<file path="src/rtl/cmos_sensor_pattern_gen.sv">
// Synthetic CMOS sensor stream generator. It emits frame_valid, line_valid
// and pixel data with runtime-configurable geometry, blanking and test
// pattern, so it can stand in for a real sensor in front of the capture path.
// Frame configuration is sampled only when a frame launches. Every output is
// a register.
module cmos_sensor_pattern_gen #(
  parameter int DATA_WIDTH = 12,
  parameter int DIM_WIDTH  = 16
) (
  input  logic                  clk,
  input  logic                  reset,
  input  logic                  start,
  input  logic                  continuous,
  input  logic [1:0]            mode,
  input  logic [DATA_WIDTH-1:0] const_value,
  input  logic [DIM_WIDTH-1:0]  frame_width,
  input  logic [DIM_WIDTH-1:0]  frame_height,
  input  logic [DIM_WIDTH-1:0]  line_blank,
  input  logic [DIM_WIDTH-1:0]  frame_blank,
  output logic                  frame_valid,
  output logic                  line_valid,
  output logic [DATA_WIDTH-1:0] data,
  output logic                  busy,
  output logic                  frame_done,
  output logic [31:0]           frame_count
);

  localparam logic [1:0] S_IDLE   = 2'd0;
  localparam logic [1:0] S_FBLANK = 2'd1;
  localparam logic [1:0] S_LBLANK = 2'd2;
  localparam logic [1:0] S_ACTIVE = 2'd3;

  localparam logic [1:0] MODE_COUNTER  = 2'd0;
  localparam logic [1:0] MODE_GRADIENT = 2'd1;
  localparam logic [1:0] MODE_CHECKER  = 2'd2;

  localparam logic [DIM_WIDTH-1:0]  DIM_ONE = DIM_WIDTH'(1);
  localparam logic [DIM_WIDTH-1:0]  DIM_ZERO = '0;
  localparam logic [DATA_WIDTH-1:0] PIX_ONE = DATA_WIDTH'(1);

  logic [1:0]            state, state_nxt;
  logic [DIM_WIDTH-1:0]  width_q, height_q, lblank_q;
  logic [1:0]            mode_q;
  logic [DATA_WIDTH-1:0] const_q;
  logic [DIM_WIDTH-1:0]  col, col_nxt;
  logic [DIM_WIDTH-1:0]  row, row_nxt;
  logic [DIM_WIDTH-1:0]  blank_cnt, blank_nxt;
  logic [DATA_WIDTH-1:0] pix, pix_nxt;
  logic                  launch, frame_end;
  logic [DIM_WIDTH-1:0]  width_in, height_in, fblank_in;
  logic [DIM_WIDTH-1:0]  grad_sum;
  logic [DATA_WIDTH-1:0] pattern;

  // Zero sizes are clamped so every frame has at least one pixel and one
  // leading blank cycle.
  assign width_in  = (frame_width  == DIM_ZERO) ? DIM_ONE : frame_width;
  assign height_in = (frame_height == DIM_ZERO) ? DIM_ONE : frame_height;
  assign fblank_in = (frame_blank  == DIM_ZERO) ? DIM_ONE : frame_blank;
  assign grad_sum  = col_nxt + row_nxt;

  // Sequencer: next state, raster position and blank countdown.
  always_comb begin
    // NOTE: every signal gets a default before the case, so no path leaves a
    // value unassigned and no latch is inferred.
    state_nxt = state;
    col_nxt   = col;
    row_nxt   = row;
    blank_nxt = blank_cnt;
    pix_nxt   = pix;
    launch    = 1'b0;
    frame_end = 1'b0;
    case (state)
      S_IDLE: begin
        launch = start | continuous;
      end
      S_FBLANK, S_LBLANK: begin
        if (blank_cnt != DIM_ZERO) begin
          blank_nxt = blank_cnt - DIM_ONE;
        end else if (state == S_FBLANK && lblank_q != DIM_ZERO) begin
          state_nxt = S_LBLANK;
          blank_nxt = lblank_q - DIM_ONE;
        end else begin
          state_nxt = S_ACTIVE;
          col_nxt   = DIM_ZERO;
        end
      end
      default: begin // S_ACTIVE
        pix_nxt = pix + PIX_ONE;
        if (col != width_q - DIM_ONE) begin
          col_nxt = col + DIM_ONE;
        end else if (row == height_q - DIM_ONE) begin
          frame_end = 1'b1;
          launch    = continuous;
          state_nxt = S_IDLE;
        end else begin
          row_nxt = row + DIM_ONE;
          col_nxt = DIM_ZERO;
          if (lblank_q != DIM_ZERO) begin
            state_nxt = S_LBLANK;
            blank_nxt = lblank_q - DIM_ONE;
          end
        end
      end
    endcase
    if (launch) begin
      state_nxt = S_FBLANK;
      blank_nxt = fblank_in - DIM_ONE;
      col_nxt   = DIM_ZERO;
      row_nxt   = DIM_ZERO;
      pix_nxt   = '0;
    end
  end

  // Pixel value for the position the sequencer is moving to.
  always_comb begin
    case (mode_q)
      MODE_COUNTER:  pattern = pix_nxt;
      MODE_GRADIENT: pattern = DATA_WIDTH'(grad_sum);
      MODE_CHECKER:  pattern = {DATA_WIDTH{col_nxt[0] ^ row_nxt[0]}};
      default:       pattern = const_q;
    endcase
  end

  // Sequencer state and raster counters.
  always_ff @(posedge clk or posedge reset) begin
    if (reset) begin
      state     <= S_IDLE;
      col       <= '0;
      row       <= '0;
      blank_cnt <= '0;
      pix       <= '0;
    end else begin
      // NOTE: sequential state uses non-blocking assignments so every
      // register samples the pre-edge values of the others.
      state     <= state_nxt;
      col       <= col_nxt;
      row       <= row_nxt;
      blank_cnt <= blank_nxt;
      pix       <= pix_nxt;
    end
  end

  // Frame configuration snapshot, taken only at launch.
  always_ff @(posedge clk or posedge reset) begin
    if (reset) begin
      width_q  <= '0;
      height_q <= '0;
      lblank_q <= '0;
      mode_q   <= '0;
      const_q  <= '0;
    end else if (launch) begin
      width_q  <= width_in;
      height_q <= height_in;
      lblank_q <= line_blank;
      mode_q   <= mode;
      const_q  <= const_value;
    end
  end

  // Registered sensor outputs derived from the next state.
  always_ff @(posedge clk or posedge reset) begin
    if (reset) begin
      frame_valid <= 1'b0;
      line_valid  <= 1'b0;
      data        <= '0;
      busy        <= 1'b0;
      frame_done  <= 1'b0;
      frame_count <= '0;
    end else begin
      frame_valid <= (state_nxt == S_LBLANK) || (state_nxt == S_ACTIVE);
      line_valid  <= (state_nxt == S_ACTIVE);
      data        <= (state_nxt == S_ACTIVE) ? pattern : '0;
      busy        <= (state_nxt != S_IDLE);
      frame_done  <= frame_end;
      if (frame_end) frame_count <= frame_count + 32'd1;
    end
  end

endmodule

</file>
<file path="config.mk">
export PLATFORM = asap7
export DESIGN_NAME = cmos_sensor_pattern_gen
export DESIGN_NICKNAME = d
export VERILOG_FILES = /design/src/rtl/cmos_sensor_pattern_gen.sv
export SDC_FILE = /design/constraint.sdc
export NUM_CORES = 1
export LEC_CHECK = 0
export ABC_AREA = 1
export BUFFER_PORTS_ARGS = -buffer_cell BUFx2_ASAP7_75t_R
export CAP_MARGIN = 20
export CORE_ASPECT_RATIO = 0.6
export CORE_MARGIN = 1.2
export CORE_UTILIZATION = 35
export CORNER = TC
export DETAILED_ROUTE_END_ITERATION = 12
export PLACE_DENSITY = 0.63
export SLEW_MARGIN = 10
export SYNTH_ARGS = -nofsm -noshare
export SYNTH_HDL_FRONTEND = slang
export SYNTH_SLANG_ARGS = --single-unit
</file>
<file path="constraint.sdc">
# times in ps, capacitances in fF
create_clock -name clk -period 700 [get_ports clk]
set_clock_uncertainty 20 [all_clocks]
set_input_delay 105 -clock clk [delete_from_list [all_inputs] [get_ports clk]]
set_output_delay 105 -clock clk [all_outputs]
set_load 2 [all_outputs]
</file>
After elaboration in Yosys (flattened, before gate mapping)

Index checks and enable logic that the tools add are counted.

Bits of input ports: 82
Word-level logic and storage cells: 91
Register bits: 172
Output and inout port bits: 48

Add/subtract/negate cells: 10
Eq/ne operators: 12
Muxes and demuxes: 37
Reduce and logical (&&, ||, !) cells: 14
Bitwise logic cells: 2

Operators by type and width:

| kind                                                   | count |
|---|---|
| 2-to-1 mux 16 bit                                      | 18 |
| subtractor 16 x 1 -> 16 bit (second input constant)    | 5 |
| one-hot mux 16 bit (2 select lines)                    | 2 |
| logical NOT 16 bit                                     | 3 |
| 2-to-1 mux 12 bit                                      | 3 |
| one-hot mux 12 bit (3 select lines)                    | 1 |
| adder 16 x 1 -> 16 bit (second input constant)         | 2 |
| adder 32 x 1 -> 32 bit (second input constant)         | 1 |
| nonzero test 16 bit                                    | 2 |
| == test 16 bit                                         | 1 |
| inequality test 16 bit                                 | 1 |
| adder 12 x 1 -> 12 bit (second input constant)         | 1 |
| adder 12 bit                                           | 1 |
| 2-to-1 mux 2 bit                                       | 5 |
| == test 2 bit (second input constant)                  | 4 |
| 2-to-1 mux 1 bit                                       | 6 |
| inequality test 3 x 2 -> 1 bit (second input constant) | 2 |
| AND reduction 5 bit                                    | 1 |
| == test 2 x 1 -> 1 bit (second input constant)         | 2 |
| logical NOT 2 bit                                      | 2 |
| inequality test 4 bit (second input constant)          | 1 |
| one-hot mux 2 bit (2 select lines)                     | 1 |
| nonzero test 3 bit                                     | 1 |
| OR reduction 3 bit                                     | 1 |
| 8 further kinds                                        | 8 |

Logic depth before layout (Yosys ltp)

Depth in word-level cells: 9
Gate-level depth with buffers: 26
Gate-level depth less buffers: 26

Worst setup path before layout

Ideal clock, no wire load.

Path type: register to register
Start: register height_q[0]
End: register data[10]
Arrival: 622.1 ps
Setup time: 22.4 ps
Stages on the path, launching flop included: 24
Path buffers: 1
Period minus slack after synthesis: 664.5 ps
Slack: 35.5 ps
Required time: 657.6 ps
Path through: DFFASRHQNx1 NAND2x2 NOR2x2 NAND2x1 NOR2x1 NAND2x1 XNOR2x2 NAND3x1 NOR2x1 NAND2x1 OAI21x1 NAND3x2 INVx5 BUFx2 AOI21x1 FAx1 INVx1 OAI21x1 OAI21x1 AOI21x1 OAI21x1 OR2x2 NAND2x1 AOI21x1

Cells in the longest elaborated chain, start to end: 9
Elaborated cells on any way between the ends: 23
Those cells by class: add/sub (2); eq/ne (2); mux (18); bitwise (1)

RTL lines:

| element                                                                                   | line | source |
|---|---|---|
| start: declaration                                                                        | 42   | `logic [DIM_WIDTH-1:0] width_q, height_q, lblank_q;` |
| start signal: assignment                                                                  | 153  | `height_q <= height_in;` |
| subtractor 16 x 1 -> 16 bit *                                                             | 91   | `end else if (row == height_q - DIM_ONE) begin` |
| == test 16 bit *                                                                          | 91   |  |
| 2-to-1 mux 16 bit or 2-to-1 mux 1 bit (tied branches)                                     | 91   |  |
| 2-to-1 mux 16 bit or 2-to-1 mux 1 bit (tied branches)                                     | 89   | `if (col != width_q - DIM_ONE) begin` |
| one-hot mux 16 bit (2 select lines) or one-hot mux 1 bit (2 select lines) (tied branches) | 72   | `case (state)` |
| 2-to-1 mux 16 bit *                                                                       | 105  | `if (launch) begin` |
| net col_nxt[1]                                                                            | 45   | `logic [DIM_WIDTH-1:0] col, col_nxt;` |
| adder 12 bit *                                                                            | 59   | `assign grad_sum = col_nxt + row_nxt;` |
| one-hot mux 12 bit (3 select lines) *                                                     | 116  | `case (mode_q)` |
| 2-to-1 mux 12 bit *                                                                       | 172  | `data <= (state_nxt == S_ACTIVE) ? pattern : '0;` |
| end signal: assignment                                                                    | 172  |  |
| end: declaration                                                                          | 22   | `output logic [DATA_WIDTH-1:0] data,` |

The timed path passes the listed nets; every way through them passes the cells marked *.
A chain may end at the register's enable or synchronous reset.

Final worst setup path

Start: register height_q[8]
End: register data[11]

Cells in the longest elaborated chain, start to end: 9
Elaborated cells on any way between the ends: 23
Those cells by class: add/sub (2); eq/ne (2); mux (18); bitwise (1)

RTL lines:

| element                                                           | line |
|---|---|
| subtractor 16 x 1 -> 16 bit *                                     | 91 |
| == test 16 bit *                                                  | 91 |
| 2-to-1 mux 16 bit or 2-to-1 mux 1 bit (tied branches)             | 91 |
| 2-to-1 mux 16 bit or 2-to-1 mux 1 bit (tied branches)             | 89 |
| one-hot mux 16 bit (2 select lines), or another cell as far along | 72 |
| 2-to-1 mux 16 bit                                                 | 105 |
| adder 12 bit or XOR 1 bit (tied branches)                         | 59, 119 |
| one-hot mux 12 bit (3 select lines)                               | 116 |
| 2-to-1 mux 12 bit *                                               | 172 |

Mark *: on every way between the ends. The rest lies on a longest branch, timed or not.

==> impl_metrics.toml <==
[cts]
clk_latency_ps = 83
cts_hold_buf = 0
tritoncts = "done"
clock-root-buffer = "BUFx8"
cts.sinks = 171
cts_buffer_depth = 2
h_tree_levels = 4
numCtsBuffers = 17
clkSlewWorstSetupHoldPaths_ps = 16

[yosys]
synth_sequential_area_ratio_pct = 34.1
synth_seq_cells = 171
ys_warn_count = 1
syn-instance-count = 1486
post_synth_instance_area_um2 = 190
synth.avg_cell_area_um2 = 0.128
yosysUniqueCellTypes = 42

[routing]
drt_first_pass_iters = 4
route.vias.total = 13900
drt-initial-drc-count = 296
drtAntennaViolNets = 0
viasPerCell = 6.99
drc_errors = 0
drt_wl_total_um = 4340
routed_length_per_placed_instance_um = 2.18

[final_layout]
layout-drive-gt1-share_pct = 26.7
antennaDiodeCount = 0
fin_nets = 1896
finish.instance_area_um2 = 221
most-common-layout-cells = "INVx1 (239), DFFASRHQNx1 (171), TIEHIx1 (171), NOR2x1 (161), NAND2x1 (131)"
layout_commonest_cell = "INVx1"
area_added_between_synthesis_and_finish_pct = 16.5
final_core_util_pct = 41.4
num-fill-cells = 2689

[floorplanning]
ioPinCount = 130
floorplan.initialDensity_pct = 35.5
fp.dieW_um = 32.5
dieHeight_um = 20.4
die_area_um2 = 664
core_region_area_um2 = 535
fp-row-count = 66

[global_routing]
via_count_of_the_first_global_routing_pass = 12400
grt-ovfl-total = 0
globalRouteTotalUtil_pct = 7.92
maximum_number_of_pins_on_one_net_before_global_route_repair = 74
grt_pass1_wl_um = 6630

[timing]
finalSetupViolCount = 0
final-hold-violation-count = 0
maxSlewViolCount = 0
fmax_mhz = 1480
unrepaired_setup_endpoints_after_global_routing = "false"
shortest_clock_period_the_worst_path_allows_after_layout_ps = 677
slew_headroom_pct = 15.1
worstMarginPinSlew_ps = 272
fin_crit_sh_pct = 96.8

[run]
cap_viol_max_count = 0

[worst_setup_path]
required_ps = 739
worst-setup-path-type = "flip-flop to flip-flop"
path_max_fanout = 58
reg2reg_depth = 21
crit_path_start_kind = "flip-flop"
timing.critical_path.arrival_ps = 717
worstSetupEndpointType = "flip-flop"

[placement]
detailed_place.area_um2 = 211
gpl.final_weighted_congestion = 0.577
hpwl_um = 3400
port_buffers = 129

[min_path]
hold_path.class = "input port to async pin"

[pwr]
ir_drop_uv = 2360
static_leak_nw = 163
pwr_density_cell_nw_per_um2 = 6910

[outcome]
outcome = "finished clean"
-- worst max-delay path, stage by stage (launching register included) --
cell and delay [ps]:
DFFASRHQNx1 70, NAND2x1 30, NOR2x1 23, NAND2x1 26
NOR2x1 21, NAND2x1 25, XNOR2x2 51, NAND3x1 19
NOR2x1 21, NAND2x2 21, OAI21x1 23, NAND3x2 39
BUFx12f 40, AND3x1 47, INVx1 20, XOR2x2 43
AND2x2 21, AND2x2 21, AOI21x1 12, AOI21x1 15
NAND2x1 13, AOI21x1 12
-- routing by layer --
metal | vias up | global-route usage (%) | wire length (um)
M1 | 5275 | - | -
M2 | 7805 | 21.5 | 1990
M3 | 726 | 13.4 | 1820
M4 | 117 | 2.69 | 410
M5 | 0 | 1.39 | 117
M6 | 0 | 0 | 0
M7 | - | 0 | 0
-- cell usage after synthesis --
cell / number / share of area, %
OR3x1: 30 / 1.4
BUFx4f: 3 / 0.18
AO31x2: 1 / 0.12
BUFx3: 1 / 0.046
AO32x1: 5 / 0.31
OR2x2: 8 / 0.37
XOR2x1: 1 / 0.092
AND2x4: 1 / 0.077
NAND2x1: 135 / 6.2
AND2x2: 73 / 3.4
BUFx6f: 1 / 0.077
AND3x1: 63 / 2.9
OA22x2: 1 / 0.077
INVx5: 1 / 0.054
AO221x1: 2 / 0.15
OAI21x1: 70 / 4.3
AND3x4: 1 / 0.11
NAND2x2: 8 / 0.61
NAND3x1: 29 / 2.4
OR4x1: 9 / 0.48
AND5x1: 6 / 0.37
AOI211x1: 2 / 0.18
INVx2: 4 / 0.12
XOR2x2: 88 / 7.4
XNOR2x2: 27 / 2.3
AOI221x1: 2 / 0.21
NOR2x2: 8 / 0.61
OR5x1: 8 / 0.49
BUFx2: 32 / 1.2
DFFASRHQNx1: 171 / 34
OA21x2: 31 / 1.7
NAND3x2: 4 / 0.61
INVx1: 240 / 5.5
AND4x1: 16 / 0.86
AOI21x1: 72 / 4.4
AO21x1: 128 / 5.9
AOI22x1: 2 / 0.15
FAx1: 1 / 0.11
NOR2x1: 162 / 7.5
NOR3x1: 21 / 1.8
OA211x2: 17 / 1.0
TIEHIx1: 1 / 0.023
-- repair_timing --
item,CTS,global route
gates resized for setup,4,7
gates cloned,0,1
pin swaps,0,14
setup endpoints to repair,3,9
setup buffers,0,21
-- power by group --
part,internal [W],switching (W),leakage [nW]
Combinational,0.000372,0.000436,125
Sequential,0.000318,0.0000775,26.5
Clock,0.000188,0.000140,10.8
Total,0.000877,0.000653,163
-- final cells by class --
| class | count | area (um2) | share of cell area, % |
|---|---|---|---|
| Sequential cell | 171 | 64.8 | 29.3 |
| Tie cell | 171 | 7.48 | 3.38 |
| Timing Repair inverter | 1 | 0.0875 | 0.0395 |
| Timing Repair Buffer | 174 | 13.6 | 6.16 |
| Clock buffer | 20 | 5.86 | 2.65 |
| Clock inverter | 12 | 1.88 | 0.850 |
| Tap cell | 166 | 4.84 | 2.19 |
| Multi-Input combinational cell | 1032 | 112 | 50.5 |
| Inverter | 245 | 10.9 | 4.94 |
-- worst paths after layout --
check,startpoint,end,slack (ps)
min in group clk,line_blank[9],lblank_q[9]$_DFFE_PP0P_,22
worst max register to register,height_q[8]$_DFFE_PP0P_,data[11]$_DFF_PP0_,23
worst max-delay path,height_q[8]$_DFFE_PP0P_,data[11]$_DFF_PP0_,23
worst min register to register,frame_count[4]$_DFFE_PP0P_,frame_count[4]$_DFFE_PP0P_,43
worst min-delay path,reset,const_q[10]$_DFFE_PP0P_,18
max in group asynchronous,reset,lblank_q[2]$_DFFE_PP0P_,457
-- registers in the layout (all words and copies together), names as in the netlist --
name / flops
line_valid: 1
busy: 1
width_q: 16
height_q: 16
const_q: 12
frame_count: 32
frame_valid: 1
state: 1
frame_done: 1
lblank_q: 16
row: 16
blank_cnt: 16
data: 12
col: 16
mode_q: 2
pix: 12
-- cells by family after synthesis --
group,Yosys count,share of synthesized area (%)
simple gates,582,30.1
compound gates,333,18.5
buf+inv,282,7.24
flops,171,34.1
xor+xnor,116,9.80
fa+ha+maj,1,0.107
other cells,1,0.0230
-- through the flow --
step	power, W	setup TNS [ps]	hold WS (ps)	setup WS [ps]	std cells
after floorplan	0.00109	0	39.4	35.5	1656
after global placement	0.00117	0	42.3	9.13	1938
after detailed placement	0.00118	-4.14	42.8	-3.27	1938
after CTS	0.00151	-1.68	16.3	-1.68	1970
after global routing	0.00159	0	16.7	0.774	1992
final	0.00153	0	17.5	22.6	1992
Power figures use the tool's default switching activity.
